**src/rtl/alu_pkg.sv**
```systemverilog
// Shared types for the arbitrated ALU: function codes, FSM states and the default datapath width.
package alu_pkg;

    localparam int unsigned WIDTH_DEFAULT = 32;

    typedef enum logic [2:0] {
        F_OR  = 3'b000,
        F_AND = 3'b001,
        F_ADD = 3'b010,
        F_SUB = 3'b110,
        F_SLT = 3'b111
    } alu_f_t;

    typedef enum logic {
        IDLE = 1'b0,
        HOLD = 1'b1
    } state_t;

endpackage

```
**src/rtl/alu.sv**
```systemverilog
// Combinational ALU: OR/AND/ADD/SUB/SLT with a zero flag; unused codes yield 0.
module alu
    import alu_pkg::*;
#(
    parameter int unsigned WIDTH = WIDTH_DEFAULT
) (
    input  logic [WIDTH-1:0] a,
    input  logic [WIDTH-1:0] b,
    input  logic [2:0]       f,
    output logic [WIDTH-1:0] y,
    output logic             zero
);

    logic [WIDTH-1:0] diff;
    logic             ovf;
    logic             slt;

    always_comb begin
        diff = a + ~b + WIDTH'(1);
        // Signed less-than: sign of the difference, flipped when the subtraction overflowed
        ovf  = (a[WIDTH-1] != b[WIDTH-1]) && (diff[WIDTH-1] != a[WIDTH-1]);
        slt  = diff[WIDTH-1] ^ ovf;
        case (alu_f_t'(f))
            F_OR:    y = a | b;
            F_AND:   y = a & b;
            F_ADD:   y = a + b;
            F_SUB:   y = diff;
            F_SLT:   y = {{(WIDTH-1){1'b0}}, slt};
            default: y = '0;
        endcase
        zero = (y == '0);
    end

endmodule

```
**src/rtl/alu_arbiter.sv**
```systemverilog
// Two-requester round-robin front end sharing one ALU, with a single-entry result register
// and saturating per-requester grant counters.
module alu_arbiter
    import alu_pkg::*;
#(
    parameter int unsigned WIDTH = WIDTH_DEFAULT
) (
    input  logic             clk,
    input  logic             reset,
    input  logic             req0_valid,
    output logic             req0_ready,
    input  logic [WIDTH-1:0] req0_a,
    input  logic [WIDTH-1:0] req0_b,
    input  logic [2:0]       req0_f,
    input  logic             req1_valid,
    output logic             req1_ready,
    input  logic [WIDTH-1:0] req1_a,
    input  logic [WIDTH-1:0] req1_b,
    input  logic [2:0]       req1_f,
    output logic             res_valid,
    input  logic             res_ready,
    output logic [WIDTH-1:0] res_y,
    output logic             res_zero,
    output logic             res_id,
    output logic [15:0]      cnt0,
    output logic [15:0]      cnt1
);

    state_t           state;
    logic             prio;
    logic             free;
    logic             grant0;
    logic             grant1;
    logic [WIDTH-1:0] op_a;
    logic [WIDTH-1:0] op_b;
    logic [2:0]       op_f;
    logic [WIDTH-1:0] alu_y;
    logic             alu_zero;

    // prio names the requester that wins when both are valid
    always_comb begin
        free   = (state == IDLE) || res_ready;
        grant0 = !reset && free && req0_valid && (!req1_valid || !prio);
        grant1 = !reset && free && req1_valid && (!req0_valid || prio);
    end

    assign req0_ready = grant0;
    assign req1_ready = grant1;
    assign res_valid  = (state == HOLD);

    assign op_a = grant1 ? req1_a : req0_a;
    assign op_b = grant1 ? req1_b : req0_b;
    assign op_f = grant1 ? req1_f : req0_f;

    alu #(.WIDTH(WIDTH)) u_alu (
        .a    (op_a),
        .b    (op_b),
        .f    (op_f),
        .y    (alu_y),
        .zero (alu_zero)
    );

    always_ff @(posedge clk) begin
        if (reset) begin
            state    <= IDLE;
            res_y    <= '0;
            res_zero <= 1'b0;
            res_id   <= 1'b0;
            prio     <= 1'b0;
            cnt0     <= '0;
            cnt1     <= '0;
        end else if (grant0 || grant1) begin
            state    <= HOLD;
            res_y    <= alu_y;
            res_zero <= alu_zero;
            res_id   <= grant1;
            prio     <= grant0;
            if (grant0 && cnt0 != '1) cnt0 <= cnt0 + 16'd1;
            if (grant1 && cnt1 != '1) cnt1 <= cnt1 + 16'd1;
        end else if (state == HOLD && res_ready) begin
            state <= IDLE;
        end
    end

endmodule

```
**config.mk**
```make
export PLATFORM = asap7
export DESIGN_NAME = alu_arbiter
export DESIGN_NICKNAME = d
export VERILOG_FILES = /design/src/rtl/alu_pkg.sv /design/src/rtl/alu.sv /design/src/rtl/alu_arbiter.sv
export SDC_FILE = /design/constraint.sdc
export NUM_CORES = 1
export LEC_CHECK = 0
export BUFFER_PORTS_ARGS = -buffer_cell BUFx2_ASAP7_75t_R
export CORE_AREA = 1.2 1.2 16.1 19.3
export CORNER = TC
export CTS_CLUSTER_SIZE = 24
export DETAILED_ROUTE_END_ITERATION = 7
export DIE_AREA = 0 0 17.3 20.5
export GPL_ROUTABILITY_DRIVEN = 0
export MAX_ROUTING_LAYER = M5
export PLACE_DENSITY_LB_ADDON = 0.12
export SYNTH_ARGS = -nofsm -noshare
export SYNTH_HDL_FRONTEND = slang
export SYNTH_SLANG_ARGS = --single-unit
```
**constraint.sdc**
```tcl
# times in ps, capacitances in fF
create_clock -name clk -period 2090 [get_ports clk]
set_input_delay 104.5 -clock clk [delete_from_list [all_inputs] [get_ports clk]]
set_output_delay 104.5 -clock clk [all_outputs]
set_load 1 [all_outputs]
```
== Yosys cells after proc, flatten, opt, wreduce, memory -nomap -nowiden ==
Cells that the tools add are included.
Word-level totals
  flip-flop bits (word level): 68
  input port bits: 139
  word-level logic and storage cells: 53
Cells by class
  add/sub/neg operators: 5
  equality and inequality tests: 8
  muxes and demuxes: 6
  bitwise logic cells: 5
  reduce and logical (&&, ||, !) cells: 22
Operator list (number)
  one-hot mux 32 bit (5 select lines): 1
  adder 32 bit: 2
  two-way mux 32 bit: 2
  adder 16 x 1 -> 16 bit (second input constant): 2
  adder 32 x 1 -> 32 bit (second input constant): 1
  AND 32 bit: 1
  zero test 32 bit: 1
  inequality test 16 bit (second input constant): 2
  NOT 32 bit: 1
  bitwise OR 32 bit: 1
  logical AND 1 bit: 9
  == test 3 bit (second input constant): 2
  zero test 1 bit: 4
  logical OR 1 bit: 4
  AND reduction 2 bit: 2
  == test 3 x 1 -> 1 bit (second input constant): 1
  == test 3 x 2 -> 1 bit (second input constant): 1
  zero test 3 bit: 1
  two-way mux 3 bit: 1
  two-way mux 1 bit: 2
  inequality test 1 bit: 2
  nonzero test 2 bit: 1
  NOT 1 bit: 1
  XOR 1 bit: 1

== Depth between registers and ports, before layout ==
Gate-level depths: netlist of the first run.
  word-level depth: 14
  depth in mapped cells: 22

== By module ==
Synthesis of the first run repeated with hierarchy kept, for this count alone.
Unflattened totals
  cells, all modules: 1345
  area total of the unflattened synthesis: 146.879 um2
Modules (own cells, without submodules)
  alu: instances 1, cells an instance 830, area an instance 88.238 um2, seq. area each 0.000 um2
  alu_arbiter: instances 1, cells an instance 515, area an instance 58.641 um2, seq. area each 19.829 um2

== Worst setup path after synthesis of the first run ==
OpenSTA, ideal clock, no wires.
  kind: input to register
  start: in res_ready
  end: reg res_zero
  library setup time: 19.7 ps
  data arrival time: 775.8 ps
  data required time: 2070.3 ps
  path slack: 1294.4 ps
  stages on the path: 22
  buffers on the path: 5
  cell sequence: NOR2x1 > OR4x1 > BUFx2 > BUFx3 > BUFx3 > BUFx3 > BUFx2 > AND3x1 > OR2x2 > FAx1 > AO21x1 > OA211x2 > AO211x2 > AO21x1 > XOR2x2 > AO221x1 > INVx1 > AND5x1 > AND5x1 > AND5x1 > AND5x1 > AO31x2
Between the ends
  word-level cells in the longest chain between the ends: 13
  elaborated cells on any way between the ends: 27
Ends and longest elaborated chain
  start, declared: RTL line alu_arbiter.sv:21  | input logic res_ready,
  logical OR 1 bit (*): RTL line alu_arbiter.sv:42  | free = (state == IDLE) || res_ready;
  logical AND 1 bit (*): RTL line alu_arbiter.sv:43, alu_arbiter.sv:44
  logical AND 1 bit (2 in series): RTL line alu_arbiter.sv:44  | grant1 = !reset && free && req1_valid && (!req0_valid || prio);
  two-way mux 32 bit: RTL line alu_arbiter.sv:52  | assign op_b = grant1 ? req1_b : req0_b;
  NOT 32 bit: RTL line alu.sv:19  | diff = a + ~b + WIDTH'(1);
  adder 32 bit: RTL line alu.sv:19
  adder 32 x 1 -> 32 bit: RTL line alu.sv:19
  inequality test 1 bit: RTL line alu.sv:21  | ovf = (a[WIDTH-1] != b[WIDTH-1]) && (diff[WIDTH-1] != a[WIDTH-1]);
  logical AND 1 bit: RTL line alu.sv:21
  XOR 1 bit: RTL line alu.sv:22  | slt = diff[WIDTH-1] ^ ovf;
  one-hot mux 32 bit (5 select lines): RTL line alu.sv:23  | case (alu_f_t'(f))
  zero test 32 bit: RTL line alu.sv:31  | zero = (y == '0);
  end signal, assigned: RTL line alu_arbiter.sv:75  | res_zero <= alu_zero;
  end, declared: RTL line alu_arbiter.sv:23  | output logic res_zero,
Every way passes the cells marked *; elsewhere a longest branch is shown, timed or not.
A chain may end at the register's enable or synchronous reset.

== Worst setup path after layout of the first run ==
  start: reg state (netlist: res_valid)
  end: reg res_zero
Between the ends
  word-level cells in the longest chain between the ends: 14
  elaborated cells on any way between the ends: 28
Ends and longest elaborated chain
  start, declared: RTL line alu_arbiter.sv:29  | state_t state;
  start signal, assigned: RTL line alu_arbiter.sv:65  | state <= IDLE;
  start signal, assigned: RTL line alu_arbiter.sv:73  | state <= HOLD;
  start signal, assigned: RTL line alu_arbiter.sv:81  | state <= IDLE;
  NOT 1 bit (*): RTL line alu_arbiter.sv:42
  logical OR 1 bit (*): RTL line alu_arbiter.sv:42
  logical AND 1 bit (*): RTL line alu_arbiter.sv:43, alu_arbiter.sv:44
  logical AND 1 bit (2 in series): RTL line alu_arbiter.sv:44
  two-way mux 32 bit: RTL line alu_arbiter.sv:52
  NOT 32 bit: RTL line alu.sv:19
  adder 32 bit: RTL line alu.sv:19
  adder 32 x 1 -> 32 bit: RTL line alu.sv:19
  inequality test 1 bit: RTL line alu.sv:21
  logical AND 1 bit: RTL line alu.sv:21
  XOR 1 bit: RTL line alu.sv:22
  one-hot mux 32 bit (5 select lines): RTL line alu.sv:23
  zero test 32 bit: RTL line alu.sv:31
Marked as above.

==> metrics.yaml, run 1 <==
die:
  fp.coreArea_sq_um: 264.6
  num_rows: 66
  die_height_um: 20.50
  initial_core_util_pct: 63.38
  io_pins: 208
  die_area_sq_um: 354.7
  die_x_um: 17.30
pwr:
  pwr-share-comb_pct: 60.5
  leakage_nw: 150.0
  clockPowerShare_pct: 17.8
  p_int_mw: 0.1225
  power_density_nw_per_um2: 1111
  vdd_drop_max_uv: 708.1
  finalPower_mw: 0.2018
  power_switching_mw: 0.07917
  swShare_pct: 39.23
  p_seq_share_pct: 21.7
timing:
  period_needed_ps: 924.2
  fmax_mhz: 1082
  finalSetupViolations: 0
  drv_slew: 41
  slew_headroom_pct: -6.538
  post-route-period-util_pct: 44.22
  clock_skew_ps: 3.946
  finalSetupTns_ps: 0
  rsz0062_at_grt: "false"
  tightest_slew_ps: 340.9
  setup_slack_ps: 1166
  hold_violations: 0
setup_path:
  start_kind: "flip-flop"
  crit_arrival_ps: 975
  cp.required_ps: 2141
  cp_max_fo: 97
  setup.worst_path.class: "reg -> reg"
  cp-end-kind: "flip-flop"
clock_tree:
  cts_buffers: 9
  cts_num_sinks: 68
  hold_buffers: 0
  cts_tree: "built"
  htreeDepth: 3
  cts-root-buf: "BUFx4"
  cts_setup_buffers: 0
  cts_resized: 0
  clk_path_buf_depth: 2
  clkLatencyLatePin_ps: 64
  clkTransAtPathRegs_ps: 13
cells_and_area:
  n_antenna_cell: 0
  nNetsFinal: 1809
  fin_cells: 1803
  drive_above_1_share_pct: 40.81
  mostFrequentLayoutCells: "209 x BUFx2, 185 x AO21x1, 150 x INVx1"
  final_common_cell: "BUFx2"
  synthToLayoutAreaGrowth_pct: 8.302
logic_synthesis:
  ys_ff_latch: 68
  yosysSeqAreaShare_pct: 11.82
  synth_area_leaders: "DFFHQNx1 12%, AO21x1 9.6%, AND2x2 6.8%, AND3x1 6.1%, AND5x1 6.1%"
  post_synth.cell_area_avg_sq_um: 0.1084
  synth-main-ff-cell: "DFFHQNx1"
  synth_cell_type_count: 44
  async_reset_ff_share_pct: 0
  yosys_warnings: 1
  synth_top_cell_by_area: "DFFHQNx1"
  syn_inst: 1547
  netlist_area_sq_um: 167.7
  synth_top_area_share_pct: 11.82
  syn-num-nets: 1688
global_routing:
  grt_pass1_wl_um: 6763
  grt_pass1_vias: 13570
  gr-total-overflow: 0
  track_usage_pct: 18.74
  grt_max_degree: 98
outcome:
  violations: "slew limit"
  outcome: "complete, but fails checks"
detailed_routing:
  viasPerCell: 8.605
  wl_m4_um: 654
  wl_m3_um: 2057
  vias: 15514
  drc: 0
  drt_first_pass_iters: 4
  routed_wl_um: 4440
  m2_length_um: 1618
  post_drt_wl_per_cell_um: 2.463
  drt_iter0_markers: 462
  ant_nets: 0
placement:
  dp_hpwl_um: 3540
  pre_cts_ws_ps: 1127
  numPortBuffers: 207
  place_inst: 1789
job:
  maxCapViolCount: 0
hold_path:
  hp-class: "reg -> reg"
[cells by family (layout without fill, tap and decap cells)]
logic type      count (synthesis)  after routing  synth area share, %
fa+ha+maj                      63             63                5.016
buf+inv                       260            384                8.971
simple gates                  602            602                33.77
flops                          68             68                11.82
compound gates                458            458                31.21
xor+xnor                       96             96                9.214
[flip-flops by register name, indices dropped and copies added (netlist names)]
register	count
prio	1
cnt0	16
res_zero	1
res_valid	1
cnt1	16
res_y	32
res_id	1
[power by group through the flow]
| stage | logic (mW) | clock network, mW | registers (mW) |
|---|---|---|---|
| after floorplan | 0.101 | 0 | 0.0446 |
| after global placement | 0.120 | 0 | 0.0448 |
| after detailed placement | 0.121 | 0 | 0.0449 |
| after CTS | 0.121 | 0.0362 | 0.0438 |
| after global routing | 0.127 | 0.0375 | 0.0439 |
| final | 0.122 | 0.0358 | 0.0438 |
[worst max-delay path, stage by stage, from the launching register on]
cell and delay [ps]:
DFFHQNx1 67, NOR2x1 59, OR4x1 98, BUFx3 97
BUFx3 112, AO21x1 69, XNOR2x2 55, AND3x1 22
AND2x2 22, OA211x2 37, AO211x2 27, XNOR2x2 28
AOI211x1 20, AND5x1 46, AND5x1 43, AO31x2 22
[stage by stage]
stage,cell area (sq um),hold WS (ps),util (%)
3_3_place_gp,179.3,60.30,67.75
4_1_cts,181.7,60.07,68.64
6_report,181.7,60.09,68.64
2_1_floorplan,167.7,56.48,-
3_5_place_dp,179.3,59.17,67.75
5_1_grt,181.7,62.81,68.64
[cells in the mapped netlist, types with 23 or more instances]
cell	number
XOR2x2	37
AND2x2	130
AND3x1	117
OA211x2	54
AOI21x1	42
BUFx2	89
XNOR2x2	55
AO21x1	185
AO221x1	30
NOR2x1	31
MAJx2	61
NAND2x1	65
AOI211x1	23
AND5x1	87
DFFHQNx1	68
INVx1	151
OR2x2	48
OAI21x1	25
OA21x2	42
OR3x1	64
[final cells by class]
cell class              count  area [sq um]
well taps                 132         3.849
flip-flops and latches     68         19.83
fillers                  1609         82.97
clock buffers              13         2.289
inverters                 152         6.707
multi-input cells        1219         132.9
clock inverters             1       0.07290
repair buffers            218         16.05
[per-layer routing]
metal,GRT usage (%),up-vias,part of all wire (%)
M7,-,-,0
M5,2.518,0,2.5
M6,-,0,0
M3,28.19,1341,46
M1,-,5917,-
M2,35.06,8146,36
M4,4.082,110,15
[path summary, 6_finish.rpt]
kind                           from               endpoint  slack (ps)  cells past startpoint
max reg2reg  res_valid$_SDFFE_PP0P_  res_zero$_SDFFE_PP0P_        1166                     15
max          res_valid$_SDFFE_PP0P_  res_zero$_SDFFE_PP0P_        1166                     15
min reg2reg   res_y[0]$_SDFFE_PP0P_  res_y[0]$_SDFFE_PP0P_          60                      1
min           res_y[0]$_SDFFE_PP0P_  res_y[0]$_SDFFE_PP0P_          60                      1
(Power assumes the default switching activity.)
==> run 2, diff against run 1 <==
--- a/config.mk
+++ b/config.mk
@@ -6,11 +6,11 @@
 export NUM_CORES = 1
 export LEC_CHECK = 0
 export BUFFER_PORTS_ARGS = -buffer_cell BUFx2_ASAP7_75t_R
-export CORE_AREA = 1.2 1.2 16.1 19.3
+export CORE_AREA = 1.2 1.2 17.4 20.9
 export CORNER = TC
 export CTS_CLUSTER_SIZE = 24
 export DETAILED_ROUTE_END_ITERATION = 7
-export DIE_AREA = 0 0 17.3 20.5
+export DIE_AREA = 0 0 18.6 22.1
 export GPL_ROUTABILITY_DRIVEN = 0
 export MAX_ROUTING_LAYER = M5
 export PLACE_DENSITY_LB_ADDON = 0.12
==> constraint.sdc (replaced) <==
# times in ps, capacitances in fF
create_clock -name clk -period 800 [get_ports clk]
set_input_delay 40 -clock clk [delete_from_list [all_inputs] [get_ports clk]]
set_output_delay 40 -clock clk [all_outputs]
set_load 1 [all_outputs]
==> run 2 against run 1 <==
  * The flow now finishes without violations
  * First-iteration DRC count fell by 2.4%
  * Hold slack got worse by 15 ps
  * Sequential share of layout area shrank 0.10 points
  * Total power increased to 2.6 times the previous value
  * Combinational power rose to 2.6 times the previous value
  * Die area is 16% higher
  * Non-clock buffer count increased by 8
  * Via count is 0.33% lower
  * Utilization shrank 10 points
  * Design area is 0.93% higher
  * Critical endpoint unchanged
==> metrics.yaml, run 2 (synthesis gave the netlist of run 1 again) <==
outcome:
  outcome: "completed"  # was complete, but fails checks
detailed_routing:
  wl_m4_um: 544  # was 654 um
  drt_first_pass_iters: 4  # unchanged
  vias: 15463  # was 15,514
  viasPerCell: 8.473  # was 8.605
  post_drt_wl_per_cell_um: 2.615  # was 2.463 um
  drc: 0  # unchanged
  m2_length_um: 1949  # was 1618 um
  routed_wl_um: 4773  # was 4440 um
  wl_m3_um: 2174  # was 2057 um
  drt_iter0_markers: 451  # was 462
  ant_nets: 0  # unchanged
timing:
  period_needed_ps: 767.3  # was 924.2 ps
  clock_skew_ps: 4.996  # was 3.946 ps
  holdWs_ps: 45.01  # was 60.09 ps
  fmax_mhz: 1303  # was 1082 MHz
  tightest_slew_ps: 259.7  # was 340.9 ps
  finalSetupViolations: 0  # unchanged
  slew_headroom_pct: 18.83  # was -6.538%
  finalSetupTns_ps: 0  # unchanged
  post-route-period-util_pct: 95.92  # was 44.22%
  rsz0062_at_grt: "false"  # unchanged
  hold_violations: 0  # unchanged
  drv_slew: 0  # was 41
setup_path:
  setup.worst_path.class: "reg -> reg"  # unchanged
  start_kind: "flip-flop"  # unchanged
  crit_arrival_ps: 818  # was 975 ps
  cp_max_fo: 121  # was 97
  cp.required_ps: 851  # was 2141 ps
  cp-end-kind: "flip-flop"  # unchanged
clock_tree:
  cts_setup_buffers: 0  # unchanged
  clk_path_buf_depth: 2  # unchanged
  cts_num_sinks: 68  # unchanged
  cts_resized: 0  # unchanged
  clkTransAtPathRegs_ps: 25  # was 13 ps
  cts_buffers: 9  # unchanged
  cts-root-buf: "BUFx4"  # unchanged
  hold_buffers: 0  # unchanged
  clkLatencyLatePin_ps: 64  # about the same
  htreeDepth: 3  # unchanged
  cts_tree: "built"  # unchanged
cells_and_area:
  synthToLayoutAreaGrowth_pct: 9.310  # was 8.302%
  n_fill_cell: 1826  # was 1,609
  largest_reg_flops: 32  # unchanged
  utilization_pct: 58.41  # was 68.64%
  multi_input_area_sq_um: 132.9  # unchanged
  n_antenna_cell: 0  # unchanged
  top_regs: "res_y (32), cnt0 (16), cnt1 (16)"  # unchanged
  drive_above_1_share_pct: 41.17  # was 40.81%
  fin_cells: 1825  # was 1,803
  final_common_cell: "BUFx2"  # unchanged
  fin_area_sq_um: 183.3  # was 181.7 sq um
  top_register: "res_y"  # unchanged
  regArea_sq_um: 19.83  # unchanged
  mostFrequentLayoutCells: "208 x BUFx2, 185 x AO21x1, 150 x INVx1"  # was 209 x BUFx2, 185 x AO21x1, 150 x INVx1
  nNetsFinal: 1817  # was 1,809
die:
  num_rows: 72  # was 66
  io_pins: 208  # unchanged
  fp.coreArea_sq_um: 313.9  # was 264.6 sq um
  die_x_um: 18.60  # was 17.30 um
  die_height_um: 22.10  # was 20.50 um
  initial_core_util_pct: 53.44  # was 63.38%
  die_area_sq_um: 411.1  # was 354.7 sq um
global_routing:
  gr-total-overflow: 0  # unchanged
  grt_pass1_wl_um: 7187  # was 6763 um
  grt_max_degree: 177  # was 98
  track_usage_pct: 17.40  # was 18.74%
  grt_pass1_vias: 13594  # was 13,570
pwr:
  power_density_nw_per_um2: 2884  # was 1111 nW/um^2
  leakage_nw: 152.6  # was 150.0 nW
  vdd_drop_max_uv: 2143  # was 708.1 uV
placement:
  dp_hpwl_um: 3804  # was 3540 um
  placed_area_sq_um: 180.5  # was 179.3 sq um
  numPortBuffers: 207  # unchanged
  place_inst: 1808  # was 1,789
hold_path:
  hp-class: "in -> reg"  # was reg -> reg
job:
  maxCapViolCount: 0  # unchanged
[run 2: final timing paths]
check	from	cells past startpoint	slack (ps)	endpoint
setup reg to reg	prio$_SDFFE_PP0P_	15	33	res_zero$_SDFFE_PP0P_
hold / removal	res_ready	4	45	res_valid$_SDFFE_PP0P_
hold reg to reg	res_y[1]$_SDFFE_PP0P_	1	60	res_y[1]$_SDFFE_PP0P_
setup / recovery	prio$_SDFFE_PP0P_	15	33	res_zero$_SDFFE_PP0P_
[run 2: through the flow]
stage | setup slack (ps) | power [mW]
after floorplan | 33.36 | 0.3810
after detailed placement | 77.91 | 0.4360
after global placement | 83.95 | 0.4342
final | 32.65 | 0.5287
after global routing | 34.38 | 0.5447
after CTS | 79.65 | 0.5254
[run 2: routing by layer]
metal | global-route usage (%) | up-vias | share of wire [%]
M7 | - | - | 0
M6 | - | 0 | 0
M5 | 2.108 | 0 | 2.2
M4 | 3.340 | 107 | 11
M3 | 25.48 | 1114 | 46
M2 | 34.11 | 8306 | 41
M1 | - | 5936 | -
[run 2: power breakdown]
group | total [mW] | switching [mW] | internal, mW
clock | 0.0927 | 0.0359 | 0.0568
sequential | 0.113 | 0.00360 | 0.109
combinational | 0.323 | 0.170 | 0.153
[run 2: cell type report]
| class | count | area share, % |
|---|---|---|
| multi-input combinational | 1219 | 72.46 |
| sequential | 68 | 10.82 |
| timing repair buffer | 226 | 9.487 |
| inverter | 152 | 3.658 |
| tap | 144 | 2.290 |
| clock buffer | 16 | 1.288 |
[run 2: worst max-delay path, cell delays in order (launching register included)]
cell	delay [ps]
DFFHQNx1	71
AND2x4	39
OR4x1	69
BUFx10	53
BUFx24	50
AO21x1	70
XNOR2x2	48
AND3x1	31
AND2x2	23
OA211x2	27
AO211x2	27
XNOR2x2	36
AOI211x1	22
AND5x1	45
AND5x1	44
AO31x2	22
==> run 3, diff against run 2 <==
--- a/config.mk
+++ b/config.mk
@@ -6,14 +6,16 @@
 export NUM_CORES = 1
 export LEC_CHECK = 0
 export BUFFER_PORTS_ARGS = -buffer_cell BUFx2_ASAP7_75t_R
-export CORE_AREA = 1.2 1.2 17.4 20.9
+export CORE_AREA = 1.2 1.2 16.5 19.8
 export CORNER = TC
 export CTS_CLUSTER_SIZE = 24
 export DETAILED_ROUTE_END_ITERATION = 7
-export DIE_AREA = 0 0 18.6 22.1
+export DIE_AREA = 0 0 17.7 21
 export GPL_ROUTABILITY_DRIVEN = 0
 export MAX_ROUTING_LAYER = M5
 export PLACE_DENSITY_LB_ADDON = 0.12
 export SYNTH_ARGS = -nofsm -noshare
 export SYNTH_HDL_FRONTEND = slang
+export SYNTH_HIERARCHICAL = 1
+export SYNTH_MINIMUM_KEEP_SIZE = 0
 export SYNTH_SLANG_ARGS = --single-unit
==> run 3 against run 2 <==
  * First-iteration DRC count is 26% lower
  * Register-to-register slack better by 28 ps
  * Flip-flop and latch count is the same
  * Largest cell class unchanged
  * Global-route usage decreased by 2.7 points
  * Hold slack got worse by 40 ps
  * Clock power up 12%
  * Combinational power fell by 2%
  * Total power rose by 1.0%
  * Design area down 12%
  * Utilization fell by 0.39 points
  * Worst setup slack gained 28 ps
==> metrics.yaml, run 3 <==
outcome:
  outcome: "completed"  # unchanged
timing:
  hold_violations: 0  # unchanged
  drv_slew: 0  # unchanged
  finalSetupTns_ps: 0  # unchanged
  holdWs_ps: 4.930  # was 45.01 ps
  finalSetupViolations: 0  # unchanged
  slew_headroom_pct: 23.73  # was 18.83%
  fmax_mhz: 1353  # was 1303 MHz
  tightest_slew_ps: 244.1  # was 259.7 ps
  post-route-period-util_pct: 92.39  # was 95.92%
  rsz0062_at_grt: "false"  # unchanged
  period_needed_ps: 739.1  # was 767.3 ps
  clock_skew_ps: 3.753  # was 4.996 ps
setup_path:
  cp_num_buf_inv: 1  # was 2
  setup.worst_path.class: "reg -> reg"  # unchanged
  cp_max_fo: 50  # was 121
  crit_arrival_ps: 789  # was 818 ps
  start_kind: "flip-flop"  # unchanged
  slowest_delay_ps: 65  # was 71 ps
  cpLargestDelayFamily: "simple AND/OR/NAND/NOR gates"  # unchanged
  timing.rr.start: "prio$_SDFFE_PP0P_"  # unchanged
  cp.required_ps: 850  # was 851 ps
  r2r_end: "res_zero$_SDFFE_PP0P_"  # unchanged
  cp-end-kind: "flip-flop"  # unchanged
  crit_top_cell: "OA211x2"
  slowest_stage: "DFFHQNx1"  # unchanged
  crit_chain: "AND2x2 -> OR4x2 -> INVx3 -> AND2x2 -> AO21x1 -> XNOR2x2 -> AND4x1 -> AND3x1 -> OA211x2 -> OR3x1 -> AO211x2 -> OA211x2 -> AND3x1 -> AND5x1 -> AND5x1 -> AND5x2 -> OA211x2"  # was AND2x4 -> OR4x1 -> BUFx10 -> BUFx24 -> AO21x1 -> XNOR2x2 -> AND3x1 -> AND2x2 -> OA211x2 -> AO211x2 -> XNOR2x2 -> AOI211x1 -> AND5x1 -> AND5x1 -> AO31x2
  reg2reg_slack_ps: 61  # was 33 ps
  rr_worst_depth: 17  # was 15
cells_and_area:
  regArea_sq_um: 19.83  # unchanged
  fin_cells: 1625  # was 1,825
  mostFrequentLayoutCells: "207 x BUFx2, 165 x INVx1, 161 x AND2x2"  # was 208 x BUFx2, 185 x AO21x1, 150 x INVx1
  top_regs: "res_y (32), cnt0 (16), cnt1 (16)"  # unchanged
  largest_reg_flops: 32  # unchanged
  multi_input_area_sq_um: 112.2  # was 132.9 sq um
  drive_above_1_share_pct: 47.35  # was 41.17%
  synthToLayoutAreaGrowth_pct: 10.44  # was 9.310%
  n_fill_cell: 1667  # was 1,826
  top_register: "res_y"  # unchanged
  nNetsFinal: 1625  # was 1,817
  final_common_cell: "BUFx2"  # unchanged
  utilization_pct: 58.02  # was 58.41%
  n_antenna_cell: 0  # unchanged
logic_synthesis:
  synth_area_leaders: "DFFHQNx1 14%, AND2x2 9.6%, AO21x1 9.1%, MAJx2 5.8%, XNOR2x2 5.6%"  # was DFFHQNx1 12%, AO21x1 9.6%, AND2x2 6.8%, AND3x1 6.1%, AND5x1 6.1%
  yosysSeqAreaShare_pct: 13.50  # was 11.82%
  synth-main-ff-cell: "DFFHQNx1"  # unchanged
  async_reset_ff_share_pct: 0  # unchanged
  syn_inst: 1345  # was 1,547
  synth_xor_area_share_pct: 9.708  # was 9.214%
  synth_common_cells: "165 x INVx1, 161 x AND2x2, 153 x AO21x1, 86 x NAND2x1, 69 x OA211x2"  # was 185 x AO21x1, 151 x INVx1, 130 x AND2x2, 117 x AND3x1, 89 x BUFx2
  synth_fa_ha_area_share_pct: 6.085  # was 5.016%
  yosysMostFrequentCell: "INVx1"  # was AO21x1
  synth_comb_area_leader: "compound AO/OA/AOI/OAI gates"  # was simple AND/OR/NAND/NOR gates
  syn-num-nets: 1486  # was 1,688
  ys_ff_latch: 68  # unchanged
  yosys.area_share.simple_pct: 28.77  # was 33.77%
  synth_compound_area_share_pct: 31.83  # was 31.21%
  yosys_warnings: 33  # was 1
  synth_top_cell_by_area: "DFFHQNx1"  # unchanged
  synth_top_area_share_pct: 13.50  # was 11.82%
  synth_cell_type_count: 47  # was 44
  post_synth.cell_area_avg_sq_um: 0.1092  # was 0.1084 sq um
  netlist_area_sq_um: 146.9  # was 167.7 sq um
die:
  initial_core_util_pct: 52.53  # was 53.44%
  num_rows: 68  # was 72
  die_area_sq_um: 371.7  # was 411.1 sq um
  die_x_um: 17.70  # was 18.60 um
  fp.coreArea_sq_um: 279.6  # was 313.9 sq um
  die_height_um: 21  # was 22.10 um
  io_pins: 208  # unchanged
placement:
  place_inst: 1609  # was 1,808
  dp_hpwl_um: 2986  # was 3804 um
  numPortBuffers: 207  # unchanged
clock_tree:
  cts-root-buf: "BUFx4"  # unchanged
  clkTransAtPathRegs_ps: 23  # was 25 ps
  cts_setup_buffers: 0  # unchanged
  cts_num_sinks: 68  # unchanged
  clk_path_buf_depth: 2  # unchanged
  cts_buffers: 9  # unchanged
  clkLatencyLatePin_ps: 63  # was 64 ps
  htreeDepth: 3  # unchanged
  hold_buffers: 0  # unchanged
  cts_tree: "built"  # unchanged
  cts_resized: 0  # unchanged
detailed_routing:
  ant_nets: 0  # unchanged
  drt_iter0_markers: 333  # was 451
  wl_m4_um: 307  # was 544 um
  viasPerCell: 7.663  # was 8.473
  drc: 0  # unchanged
  drt_first_pass_iters: 4  # unchanged
  post_drt_wl_per_cell_um: 2.232  # was 2.615 um
  wl_m3_um: 1789  # was 2174 um
  routed_wl_um: 3627  # was 4773 um
  vias: 12453  # was 15,463
  m2_length_um: 1411  # was 1949 um
job:
  maxCapViolCount: 0  # unchanged
hold_path:
  hold_depth: 3  # was 4
  min_from: "res_ready"  # unchanged
  hp-class: "in -> reg"  # unchanged
  min_to: "res_valid$_SDFFE_PP0P_"  # unchanged
global_routing:
  grt_pass1_wl_um: 5646  # was 7187 um
  gr-total-overflow: 0  # unchanged
  grt_pass1_vias: 11387  # was 13,594
  track_usage_pct: 14.69  # was 17.40%
  grt_max_degree: 76  # was 177
pwr:
  finalPower_mw: 0.5342  # was 0.5287 mW
  leakage_nw: 136.5  # was 152.6 nW
  power_density_nw_per_um2: 3293  # was 2884 nW/um^2
  vdd_drop_max_uv: 1960  # was 2143 uV
run 3: layer usage:
metal | global-route usage (%) | share of wire (%) | vias to the layer above
M6 | - | 0 | 0
M3 | 24.14 | 49 | 787
M1 | - | - | 4952
M5 | 2.597 | 3.3 | 0
M2 | 26.07 | 39 | 6583
M4 | 1.527 | 8.5 | 131
M7 | - | 0 | -
run 3: through the flow:
step	setup WS, ps	area [sq um]
global placement	50.99	159.5
CTS	49.43	162.2
floorplan	103.8	146.9
detailed placement	48.39	159.5
finish	60.87	162.2
global route	44.60	162.2
run 3: worst max-delay path by stage:
stage | start | to | depth (start not counted)
floorplan | prio$_SDFFE_PP0P_ | res_zero$_SDFFE_PP0P_ | 21
global route | prio$_SDFFE_PP0P_ | res_zero$_SDFFE_PP0P_ | 17
global placement | prio$_SDFFE_PP0P_ | res_zero$_SDFFE_PP0P_ | 17
CTS | prio$_SDFFE_PP0P_ | res_zero$_SDFFE_PP0P_ | 17
finish | prio$_SDFFE_PP0P_ | res_zero$_SDFFE_PP0P_ | 17
detailed placement | prio$_SDFFE_PP0P_ | res_zero$_SDFFE_PP0P_ | 17
run 3: logic make-up (layout without fill, tap and decap cells):
logic type	after synthesis	in the layout
AND/OR/NAND/NOR	460	460
XOR/XNOR	88	88
buffers and inverters	258	402
adder cells (fa/ha/maj)	67	67
AO/OA/AOI/OAI	404	404
flip-flops	68	68
run 3: where the power goes:
part	internal, mW	leakage (nW)	switching [mW]
registers	0.108	15.1	0.00439
clock network	0.0658	3.82	0.0385
logic	0.153	118	0.165
run 3: cell type report:
class / instances / share of cell area (%)
Sequential cell: 68 / 12.22
Multi-Input combinational cell: 1019 / 69.17
Inverter: 168 / 4.566
Timing Repair Buffer: 218 / 9.932
Clock buffer: 14 / 1.573
Tap cell: 136 / 2.445
Clock inverter: 2 / 0.08988
run 3: worst min-delay path: stages:
cell and delay, ps:
BUFx2 14, OR2x2 19, AOI21x1 9
